==> config.mk <==
export PLATFORM = asap7
export DESIGN_NAME = acc_unit
export DESIGN_NICKNAME = d
export VERILOG_FILES = /design/src/rtl/acc_unit.sv
export SDC_FILE = /design/constraint.sdc
export NUM_CORES = 1
export LEC_CHECK = 0
export ABC_CLOCK_PERIOD_IN_PS = 346
export BUFFER_PORTS_ARGS = -buffer_cell BUFx2_ASAP7_75t_R
export CAP_MARGIN = 15
export CORE_ASPECT_RATIO = 1.1
export CORE_MARGIN = 1.2
export CORE_UTILIZATION = 61
export CORNER = TC
export CTS_BUF_LIST = BUFx8_ASAP7_75t_R
export DETAILED_ROUTE_END_ITERATION = 6
export GPL_ROUTABILITY_DRIVEN = 0
export PLACE_DENSITY = 0.94
export SETUP_SLACK_MARGIN = 20.0
export SLEW_MARGIN = 10
export SYNTH_ARGS = -nofsm -noshare
export SYNTH_HDL_FRONTEND = slang
export SYNTH_SLANG_ARGS = --single-unit
==> constraint.sdc <==
# times in ps, capacitances in fF
create_clock -name CLK -period 346 [get_ports CLK]
set_clock_uncertainty 15 [all_clocks]
set_input_delay 69.2 -clock CLK [delete_from_list [all_inputs] [get_ports CLK]]
set_output_delay 69.2 -clock CLK [all_outputs]
set_load 5 [all_outputs]
==> src/rtl/acc_unit.sv <==
// Parametrised accumulator/register file for the W-bus datapath.
// Reg 0 feeds the adder/subtractor. In-place INC/DEC/CLR ops; multi-cycle shift/rotate with Z/S/C flags.
module acc_unit #(
    parameter int             WIDTH    = 8,
    parameter int             NREGS    = 2,
    parameter logic [WIDTH-1:0] IDLE_VAL = '1,
    localparam int            SELW     = (NREGS > 1) ? $clog2(NREGS) : 1,
    localparam int            SHW      = $clog2(WIDTH) + 1
) (
    input  logic             CLK,
    input  logic             CLR_bar,
    input  logic             La_bar,
    input  logic             Ea,
    input  logic [SELW-1:0]  wr_sel,
    input  logic [SELW-1:0]  rd_sel,
    input  logic             op_valid,
    input  logic [2:0]       op,
    input  logic [SHW-1:0]   shamt,
    input  logic [WIDTH-1:0] data_in,
    output logic [WIDTH-1:0] data_out,
    output logic [WIDTH-1:0] adder_sub_out,
    output logic             busy,
    output logic             done,
    output logic             flag_z,
    output logic             flag_s,
    output logic             flag_c
);

    typedef enum logic {S_IDLE, S_SHIFT} state_t;

    state_t           state, next_state;
    logic [WIDTH-1:0] regs [NREGS];
    logic [SHW-1:0]   cnt, shamt_c;
    logic [1:0]       sh_op;
    logic [SELW-1:0]  sh_sel;
    logic             wr_ok, rd_ok, load, accept, start_shift, last_step;
    logic [WIDTH-1:0] tgt, sh_cur, step_val;
    logic             step_c;
    logic [WIDTH:0]   inc_full, dec_full;

    always_comb begin
        wr_ok       = int'(wr_sel) < NREGS;
        rd_ok       = int'(rd_sel) < NREGS;
        load        = !La_bar && (state == S_IDLE) && wr_ok;
        accept      = op_valid && La_bar && (state == S_IDLE) && wr_ok;
        shamt_c     = (int'(shamt) > WIDTH) ? SHW'(WIDTH) : shamt;
        start_shift = accept && op[2] && (shamt_c != '0);
        last_step   = (state == S_SHIFT) && (cnt == SHW'(1));
        tgt         = wr_ok ? regs[wr_sel] : '0;
        sh_cur      = regs[sh_sel];
        inc_full    = {1'b0, tgt} + (WIDTH+1)'(1);
        dec_full    = {1'b0, tgt} - (WIDTH+1)'(1);
        busy        = (state == S_SHIFT);
        adder_sub_out = regs[0];
        data_out    = !Ea ? IDLE_VAL : (rd_ok ? regs[rd_sel] : '0);
    end

    // One bit position per cycle; step_c is the bit leaving (or crossing) the end.
    always_comb begin
        step_val = sh_cur;
        step_c   = 1'b0;
        case (sh_op)
            2'b00: begin step_val = {sh_cur[WIDTH-2:0], 1'b0};         step_c = sh_cur[WIDTH-1]; end
            2'b01: begin step_val = {1'b0, sh_cur[WIDTH-1:1]};         step_c = sh_cur[0];       end
            2'b10: begin step_val = {sh_cur[WIDTH-2:0], sh_cur[WIDTH-1]}; step_c = sh_cur[WIDTH-1]; end
            default: begin step_val = {sh_cur[0], sh_cur[WIDTH-1:1]};  step_c = sh_cur[0];       end
        endcase
    end

    always_comb begin
        next_state = state;
        case (state)
            S_IDLE:  if (start_shift) next_state = S_SHIFT;
            S_SHIFT: if (last_step)   next_state = S_IDLE;
            default: next_state = S_IDLE;
        endcase
    end

    always_ff @(posedge CLK or negedge CLR_bar) begin
        if (!CLR_bar) state <= S_IDLE;
        else          state <= next_state;
    end

    always_ff @(posedge CLK or negedge CLR_bar) begin
        if (!CLR_bar) begin
            regs   <= '{default: '0};
            cnt    <= '0;
            sh_op  <= '0;
            sh_sel <= '0;
            done   <= 1'b0;
            flag_z <= 1'b0;
            flag_s <= 1'b0;
            flag_c <= 1'b0;
        end else begin
            done <= 1'b0;
            if (load) begin
                regs[wr_sel] <= data_in;
            end else if (accept) begin
                done <= !start_shift;
                case (op)
                    3'b000: ;
                    3'b001: begin
                        regs[wr_sel] <= inc_full[WIDTH-1:0];
                        flag_z <= (inc_full[WIDTH-1:0] == '0);
                        flag_s <= inc_full[WIDTH-1];
                        flag_c <= inc_full[WIDTH];
                    end
                    3'b010: begin
                        regs[wr_sel] <= dec_full[WIDTH-1:0];
                        flag_z <= (dec_full[WIDTH-1:0] == '0);
                        flag_s <= dec_full[WIDTH-1];
                        flag_c <= dec_full[WIDTH];
                    end
                    3'b011: begin
                        regs[wr_sel] <= '0;
                        flag_z <= 1'b1;
                        flag_s <= 1'b0;
                        flag_c <= 1'b0;
                    end
                    default: begin
                        if (shamt_c == '0) begin
                            flag_z <= (tgt == '0);
                            flag_s <= tgt[WIDTH-1];
                            flag_c <= 1'b0;
                        end else begin
                            sh_sel <= wr_sel;
                            sh_op  <= op[1:0];
                            cnt    <= shamt_c;
                        end
                    end
                endcase
            end else if (state == S_SHIFT) begin
                regs[sh_sel] <= step_val;
                cnt          <= cnt - SHW'(1);
                if (last_step) begin
                    flag_z <= (step_val == '0);
                    flag_s <= step_val[WIDTH-1];
                    flag_c <= step_c;
                    done   <= 1'b1;
                end
            end
        end
    end

endmodule

==> impl_metrics.env, run 1 <==
export IMPL_worstMarginPinSlew_ps=133
export IMPL_drtIter0Drc=220
export IMPL_coreArea_sq_um=78.3
export IMPL_via_per_inst=7.99
export IMPL_areaGrowthSynthToFinish_pct=17.6
export IMPL_syn_area_per_cell_sq_um=0.117
export IMPL_timing_final_crit_share_pct=92.7
export IMPL_first_global_vias=4323
export IMPL_yosys_top_cells_count="53 x AO21x1, 40 x INVx1, 32 x NAND2x1, 29 x AND2x2"
export IMPL_ff2ff_path_depth=7
export IMPL_tns_ps=0
export IMPL_finalSetupViolations=0
export IMPL_ys_types=39
export IMPL_cts_buffers=3
export IMPL_worstPathRequired_ps=363
export IMPL_total_leakage_power_nw=43.9
export IMPL_slew_violations=0
export IMPL_dr_pass1_iters=4
export IMPL_hpwlAfterDp_mm=1.09
export IMPL_relSlewSlack_pct=58.4
export IMPL_path_buf_inv=1
export IMPL_htreeDepth=1
export IMPL_cp_depth=7
export IMPL_grt_max_degree=29
export IMPL_grt_usage_pct=12.7
export IMPL_antenna_left=0
export IMPL_hold_path_class="primary input to async pin"
export IMPL_crit_slowest_cell="DFFASRHQNx1"
export IMPL_synthArstFlopShare_pct=100
export IMPL_diodes=0
export IMPL_ys_seq_elements=28
export IMPL_dpl_instance_area_sq_um=57.4
export IMPL_endpoint_kind="register"
export IMPL_path_delay_family="compound AO/OA/AOI/OAI gates"
export IMPL_worstPathMaxFanout=5
export IMPL_synthCells=424
export IMPL_vias=4644
export IMPL_port_buffers=42
export IMPL_final_nets=536
export IMPL_crit_type="register to register"
export IMPL_status="finished clean"
export IMPL_fin_ws_ps=25.3
export IMPL_crit_chain="BUFx3 > NAND2x1 > OA211x2 > AO21x1 > OR5x1 > NOR3x1 > AO221x1"
export IMPL_yosysTopAreaCell="DFFASRHQNx1"
export IMPL_final_cells=581
export IMPL_max_freq_ghz=3.12
export IMPL_cts_tree="built"
export IMPL_grt_pass1_wl_mm=2.12
export IMPL_wl_per_cell_um=2.36
export IMPL_yosysWarnings=1
export IMPL_period_minus_slack_ps=321
export IMPL_ir_drop_uv=5260
export IMPL_place_ws_ps=2.82
export IMPL_arrival_ps=338
export IMPL_cts_root_buf="BUFx8"
export IMPL_insertion_delay_ps=49
export IMPL_num_io_pins=43
export IMPL_maxCapViolCount=0
export IMPL_synthFlopType="DFFASRHQNx1"
export IMPL_synth_area_top_cells="DFFASRHQNx1 21%, AO21x1 9.3%, NAND2x1 5.6%"
export IMPL_grt_overflow=0
export IMPL_initial_core_util_pct=63.3
export IMPL_placed_cells=574
export IMPL_clock_sinks=28
export IMPL_synth_top_area_share_pct=21.4
export IMPL_drcViolationCount=0
export IMPL_die_x_um=11.0
export IMPL_cp_start_kind="register"
export IMPL_clock_tree_buffer_depth=2
export IMPL_synth_most_common_cell="AO21x1"
export IMPL_fin_area_sq_um=58.3
export IMPL_rsz0062_at_grt="false"
export IMPL_drive_gt1_share_pct=39.4
export IMPL_powerDensity_nw_per_um2=19100
export IMPL_wl_mm=1.37
export IMPL_slowest_delay_ps=77
export IMPL_hold_viol=0
export IMPL_clk_pin_slew_ps=21
export IMPL_synth_area_sq_um=49.6
export IMPL_dieArea_sq_um=130
export IMPL_die_y_um=11.9
export IMPL_ys_seq_area_share_pct=21.4
export IMPL_num_rows=34
## cell type report
type | instances | area [sq um]
Timing Repair Buffer | 99 | 8.47
Clock buffer | 3 | 0.525
Fill cell | 375 | 20.0
Multi-Input combinational cell | 314 | 33.7
Clock inverter | 1 | 0.0729
Inverter | 40 | 1.75
Tap cell | 68 | 1.98
Sequential cell | 28 | 10.6
Tie cell | 28 | 1.22
## through the flow
step           hold WS (ps)  power [mW]  utilization [%]
3_5_place_dp           52.4        1.03             73.3
2_1_floorplan          33.0       0.886                -
5_1_grt                26.9        1.14             74.5
3_3_place_gp           51.7        1.01             73.3
6_report               24.0        1.11             74.5
4_1_cts                27.3        1.10             74.2
## flip-flops by register name, indices dropped and copies added (netlist names)
name           cells
adder_sub_out      8
regs               8
cnt                4
sh_op              2
busy               1
done               1
flag_c             1
flag_s             1
flag_z             1
sh_sel             1
## power breakdown
part | total (mW) | leakage [nW] | switching [mW] | internal, mW
Combinational | 0.822 | 38.3 | 0.418 | 0.404
Clock | 0.0647 | 0.793 | 0.0337 | 0.0310
Sequential | 0.226 | 4.80 | 0.0659 | 0.160
Total | 1.11 | 43.9 | 0.518 | 0.595
## metal layers
metal / up-vias / global-route usage, % / wire (um)
M7: - / 0 / 0
M6: 0 / 0 / 3
M4: 83 / 2.66 / 208
M3: 524 / 28.5 / 698
M1: 1689 / - / -
M5: 2 / 4.87 / 82
M2: 2346 / 25.2 / 377
## kinds of logic (layout without fill, tap and decap cells)
family	after synthesis	after routing	share of synthesized area, %
AO/OA/AOI/OAI	154	154	36.0
XOR/XNOR	12	12	3.88
buffers and inverters	81	143	10.6
flip-flops	28	28	21.4
other	1	28	0.0882
AND/OR/NAND/NOR	148	148	28.0
## placed cells by master, fill, tap and decap left out, types with 3 or more instances in the layout
master       synthesis  final
OA211x2             15     15
BUFx6f               5      7
XNOR2x2              9      9
TIEHIx1              1     28
AO222x2              3      3
OR4x1                5      5
XOR2x2               3      3
BUFx2               28     41
DFFASRHQNx1         28     28
AOI21x1              7      7
AOI211x1             5      5
AO221x1             13     13
NOR2x1              13     13
OR2x2                9      9
OA21x2              20     20
AO32x1              16     15
AOI221x1             4      4
BUFx8                0      3
NOR3x1               3      3
AND5x1               3      3
AND4x1               6      6
AO21x1              53     53
OAI21x1              7      7
INVx1               40     40
AND3x1              28     28
NAND2x1             32     32
BUFx3                6     51
OR3x1               14     14
AO22x1               3      3
AND2x2              29     29
## timing repair
item,4_1_cts,5_1_grt
hold buffers,0,0
hold endpoints to repair,0,0
gates resized for setup,0,2
cloned,0,0
setup endpoints to repair,1,5
setup buffers,1,2
## final timing paths
path,from,endpoint,slack [ps]
hold reg to reg,flag_s,flag_s,54
hold / removal,CLR_bar,adder_sub_out[2],24
setup / recovery,sh_sel,flag_z,25
setup reg to reg,sh_sel,flag_z,25
min in group CLK,op[0],sh_op[0],33
max in group asynchronous,CLR_bar,regs[0],261
Power figures use the tool's default switching activity.
==> run 2: changes to the inputs <==
--- a/config.mk
+++ b/config.mk
@@ -12,11 +12,10 @@
 export CORE_MARGIN = 1.2
 export CORE_UTILIZATION = 61
 export CORNER = TC
-export CTS_BUF_LIST = BUFx8_ASAP7_75t_R
+export CTS_BUF_LIST = BUFx4_ASAP7_75t_R BUFx8_ASAP7_75t_R
 export DETAILED_ROUTE_END_ITERATION = 6
 export GPL_ROUTABILITY_DRIVEN = 0
 export PLACE_DENSITY = 0.94
-export SETUP_SLACK_MARGIN = 20.0
 export SLEW_MARGIN = 10
 export SYNTH_ARGS = -nofsm -noshare
 export SYNTH_HDL_FRONTEND = slang
==> run 2 against run 1 <==
  * Sequential share of layout area is 0.19 points higher
  * Non-clock buffer count shrank 4
  * Final cell count fell by 0.69%
  * Clock power shrank 11%
  * Die area stayed put
  * Largest power group unchanged
  * Clock-buffer cell count increased by 1
  * Critical path type is now register to primary output
==> impl_metrics.env, run 2 (same netlist as run 1, synthesis figures left out) <==
export IMPL_relSlewSlack_pct=57.5
export IMPL_clock_sinks=28
export IMPL_coreArea_sq_um=78.3
export IMPL_num_io_pins=43
export IMPL_cts_root_buf="BUFx4"
export IMPL_grt_usage_pct=12.6
export IMPL_vias=4612
export IMPL_drtIter0Drc=175
export IMPL_rsz0062_at_grt="false"
export IMPL_crit_chain="BUFx3 > AND2x2 > AO21x1 > NAND2x1 > BUFx2"
export IMPL_arrival_ps=255
export IMPL_wl_per_cell_um=2.36
export IMPL_crit_type="register to primary output"
export IMPL_via_per_inst=7.99
export IMPL_tns_ps=0
export IMPL_cts_tree="built"
export IMPL_wl_m3_um=703
export IMPL_status="finished clean"
export IMPL_ff2ff_path_depth=7
export IMPL_dieArea_sq_um=130
export IMPL_crit_slowest_cell="DFFASRHQNx1"
export IMPL_drive_gt1_share_pct=38.7
export IMPL_wl_m4_um=208
export IMPL_cts_hold_repair_buffers=0
export IMPL_initial_core_util_pct=63.3
export IMPL_r2r_start="regs[1]"
export IMPL_hold_path_class="primary input to async pin"
export IMPL_path_delay_family="flip-flops"
export IMPL_cp_start_kind="register"
export IMPL_areaGrowthSynthToFinish_pct=16.3
export IMPL_grt_overflow=0
export IMPL_port_buffers=42
export IMPL_cts_setup_buffers=0
export IMPL_antenna_left=0
export IMPL_final_nets=532
export IMPL_power_total_mw=1.10
export IMPL_htreeDepth=1
export IMPL_worstPathRequired_ps=262
export IMPL_period_minus_slack_ps=339
export IMPL_clock_tree_buffer_depth=2
export IMPL_slowest_delay_ps=79
export IMPL_rr_endpoint="adder_sub_out[6]"
export IMPL_insertion_delay_ps=58
export IMPL_hpwlAfterDp_mm=1.08
export IMPL_final_cell_mix="53 x AO21x1, 48 x BUFx3, 42 x BUFx2, 40 x INVx1, 32 x NAND2x1"
export IMPL_die_x_um=11.0
export IMPL_path_buf_inv=2
export IMPL_cts_resized=0
export IMPL_rrSetupSlack_ps=15
export IMPL_num_rows=34
export IMPL_endpoint_kind="primary output"
export IMPL_cts_buffers=3
export IMPL_grt_max_degree=29
export IMPL_diodes=0
export IMPL_wl_m2_um=377
export IMPL_worstMarginPinSlew_ps=136
export IMPL_mostFrequentLayoutCell="AO21x1"
export IMPL_hold_viol=0
export IMPL_placed_cells=573
export IMPL_finalSetupViolations=0
export IMPL_first_global_vias=4272
export IMPL_wl_mm=1.36
export IMPL_dr_pass1_iters=4
export IMPL_drcViolationCount=0
export IMPL_slew_violations=0
export IMPL_ir_drop_uv=5440
export IMPL_maxCapViolCount=0
export IMPL_die_y_um=11.9
export IMPL_clk_pin_slew_ps=32
export IMPL_powerDensity_nw_per_um2=19100
export IMPL_timing_final_crit_share_pct=98.0
export IMPL_total_leakage_power_nw=43.0
export IMPL_final_cells=577
export IMPL_max_freq_ghz=2.95
export IMPL_grt_pass1_wl_mm=2.12
export IMPL_worstPathMaxFanout=4
run 2: area by class of cell:
type,instances,area (sq um)
Multi-Input combinational cell,314,33.7
Inverter,40,1.75
Clock buffer,4,0.481
Sequential cell,28,10.6
Fill cell,381,20.6
Tap cell,68,1.98
Timing Repair Buffer,95,7.99
Tie cell,28,1.22
run 2: worst max path at each step:
stage             from               end  slack (ps)  cells past startpoint
3_5_place_dp    wr_sel  adder_sub_out[7]         -13                      8
2_1_floorplan   wr_sel           regs[7]          18                      7
6_report       regs[1]       data_out[1]           7                      5
3_3_place_gp    wr_sel           regs[7]          -9                      8
4_1_cts        regs[1]       data_out[1]           9                      5
5_1_grt        regs[1]       data_out[1]           1                      5
run 2: per-layer routing:
layer | part of all wire [%] | track usage (%) | vias up
M3 | 52 | 28.8 | 469
M5 | 5.2 | 3.65 | 0
M7 | 0 | 0 | -
M1 | - | - | 1681
M6 | 0 | 0 | 0
M4 | 15 | 3.03 | 76
M2 | 28 | 25.2 | 2386
run 2: worst reg2reg max path, stage by stage (launching register included):
cell and delay (ps):
DFFASRHQNx1 77, AND2x2 32, AO32x1 48, BUFx3 32, AND3x1 27, XNOR2x2 38, AO221x1 29, AO32x1 31
run 2: power by group:
part	leakage (nW)	internal, mW	switching, mW
logic	37.6	0.399	0.428
registers	4.80	0.160	0.0582
clock network	0.597	0.0256	0.0322
run 2: per-stage QoR:
step | cell area [sq um] | util, % | setup WS, ps | hold WS, ps
after floorplan | 50.8 | - | 17.6 | 33.0
after global placement | 57.2 | 73.1 | -9.37 | 52.1
after detailed placement | 57.2 | 73.1 | -13.4 | 53.3
after CTS | 57.7 | 73.7 | 8.77 | 15.7
after global routing | 57.7 | 73.7 | 1.01 | 14.7
final | 57.7 | 73.7 | 6.86 | 12.5
==> run 3: changes to the inputs <==
--- a/config.mk
+++ b/config.mk
@@ -5,7 +5,7 @@
 export SDC_FILE = /design/constraint.sdc
 export NUM_CORES = 1
 export LEC_CHECK = 0
-export ABC_CLOCK_PERIOD_IN_PS = 346
+export ABC_CLOCK_PERIOD_IN_PS = 390
 export BUFFER_PORTS_ARGS = -buffer_cell BUFx2_ASAP7_75t_R
 export CAP_MARGIN = 15
 export CORE_ASPECT_RATIO = 1.1
==> constraint.sdc (replaced) <==
# times in ps, capacitances in fF
create_clock -name CLK -period 390 [get_ports CLK]
set_clock_uncertainty 15 [all_clocks]
set_input_delay 78 -clock CLK [delete_from_list [all_inputs] [get_ports CLK]]
set_output_delay 78 -clock CLK [all_outputs]
set_load 5 [all_outputs]
==> run 3 against run 2 <==
  * Combinational power down 19%
  * Worst hold slack better by 11 ps
  * Sequential share of layout area up 0.95 points
  * Utilization down 3.6 points
  * Sequential cell count unchanged
  * First-iteration DRC count up 19%
  * Critical endpoint is now regs[5]
  * Largest cell class unchanged
==> impl_metrics.env, run 3 (same netlist as run 1, synthesis figures left out) <==
export IMPL_status="finished clean"
export IMPL_vias=4620
export IMPL_cts_root_buf="BUFx4"
export IMPL_coreArea_sq_um=78.3
export IMPL_ir_drop_uv=4410
export IMPL_crit_slowest_cell="DFFASRHQNx1"
export IMPL_cts_buffers=3
export IMPL_relSlewSlack_pct=57.4
export IMPL_num_rows=34
export IMPL_port_buffers=42
export IMPL_via_per_inst=8.46
export IMPL_maxCapViolCount=0
export IMPL_cts_resized=0
export IMPL_total_leakage_power_nw=38.8
export IMPL_tns_ps=0
export IMPL_rrSetupSlack_ps=27
export IMPL_htreeDepth=1
export IMPL_placed_cells=542
export IMPL_initial_core_util_pct=63.3
export IMPL_crit_type="register to register"
export IMPL_fillerInstances=407
export IMPL_hold_viol=0
export IMPL_place_ws_ps=12.8
export IMPL_areaGrowthSynthToFinish_pct=10.6
export IMPL_drcViolationCount=0
export IMPL_final_cell_mix="53 x AO21x1, 42 x BUFx2, 40 x INVx1, 32 x NAND2x1, 29 x AND2x2"
export IMPL_grt_usage_pct=12.1
export IMPL_grt_pass1_wl_mm=2.03
export IMPL_rsz0062_at_grt="false"
export IMPL_wl_per_cell_um=2.42
export IMPL_powerDensity_nw_per_um2=17000
export IMPL_dieArea_sq_um=130
export IMPL_worstPathMaxFanout=14
export IMPL_cp_common_cell="AND3x1"
export IMPL_diodes=0
export IMPL_rr_endpoint="regs[5]"
export IMPL_dr_pass1_iters=4
export IMPL_ff2ff_path_depth=6
export IMPL_endpoint_kind="register"
export IMPL_final_nets=501
export IMPL_num_io_pins=43
export IMPL_worstPathRequired_ps=419
export IMPL_cts_tree="built"
export IMPL_clock_tree_buffer_depth=2
export IMPL_insertion_delay_ps=58
export IMPL_first_global_vias=4134
export IMPL_r2r_start="busy"
export IMPL_arrival_ps=392
export IMPL_cts_hold_repair_buffers=0
export IMPL_cp_start_kind="register"
export IMPL_drive_gt1_share_pct=34.7
export IMPL_mostFrequentLayoutCell="AO21x1"
export IMPL_period_minus_slack_ps=363
export IMPL_final_cells=546
export IMPL_finalSetupViolations=0
export IMPL_clk_pin_slew_ps=33
export IMPL_die_y_um=11.9
export IMPL_timing_final_crit_share_pct=93.1
export IMPL_worstMarginPinSlew_ps=136
export IMPL_grt_max_degree=29
export IMPL_hpwlAfterDp_mm=1.01
export IMPL_multiInputGateArea_sq_um=33.7
export IMPL_max_freq_ghz=2.75
export IMPL_hold_path_class="primary input to async pin"
export IMPL_grt_overflow=0
export IMPL_wl_mm=1.32
export IMPL_fin_ws_ps=27.0
export IMPL_drtIter0Drc=208
export IMPL_slew_violations=0
export IMPL_cts_setup_buffers=0
export IMPL_crit_chain="AND3x1 > BUFx6f > AND3x1 > AO222x2 > AO221x1 > OA21x2"
export IMPL_seq_area_sq_um=10.6
export IMPL_antenna_left=0
export IMPL_clock_sinks=28
export IMPL_postLayoutCoreUtil_pct=70.1
export IMPL_die_x_um=11.0
export IMPL_slowest_delay_ps=104
==> run 3: worst max-delay path by stage <==
stage	startpoint	end	slack [ps]	cells after the start
2_1_floorplan	wr_sel	regs[7]	53	7
3_3_place_gp	wr_sel	regs[7]	21	8
3_5_place_dp	wr_sel	regs[7]	13	8
4_1_cts	busy	regs[5]	33	6
5_1_grt	busy	regs[5]	20	6
6_report	busy	regs[5]	27	6
==> run 3: metal layers <==
metal / global-route usage, % / routed length, um
M7: 0 / 0
M6: 0 / 0
M5: 3.78 / 70
M4: 2.96 / 218
M3: 26.4 / 667
M2: 25.3 / 363
==> run 3: report_power, final <==
part / leakage, nW / internal (mW) / switching, mW
Sequential: 4.80 / 0.142 / 0.0662
Combinational: 33.4 / 0.319 / 0.355
Clock: 0.597 / 0.0227 / 0.0286
Total: 38.8 / 0.483 / 0.450
==> run 3: cell type report <==
type	count	share of cell area, %
Timing Repair Buffer	64	9.40
Sequential cell	28	19.3
Tap cell	68	3.61
Multi-Input combinational cell	314	61.3
Tie cell	28	2.23
Clock buffer	4	0.877
Inverter	40	3.19
==> run 3: through the flow <==
step	instance area, sq um	hold WS [ps]	total power, mW
final	54.9	23.2	0.933
after detailed placement	54.4	52.2	0.869
after global placement	54.4	51.7	0.857
after floorplan	50.8	41.8	0.786
after global routing	54.9	25.7	0.957
after CTS	54.9	25.0	0.920
==> run 3: critical path, delay by kind of cell, from the launching register on <==
family,cells,cell delay (ps)
compound gates,3,73
buf+inv,1,39
flops,1,104
simple gates,2,114
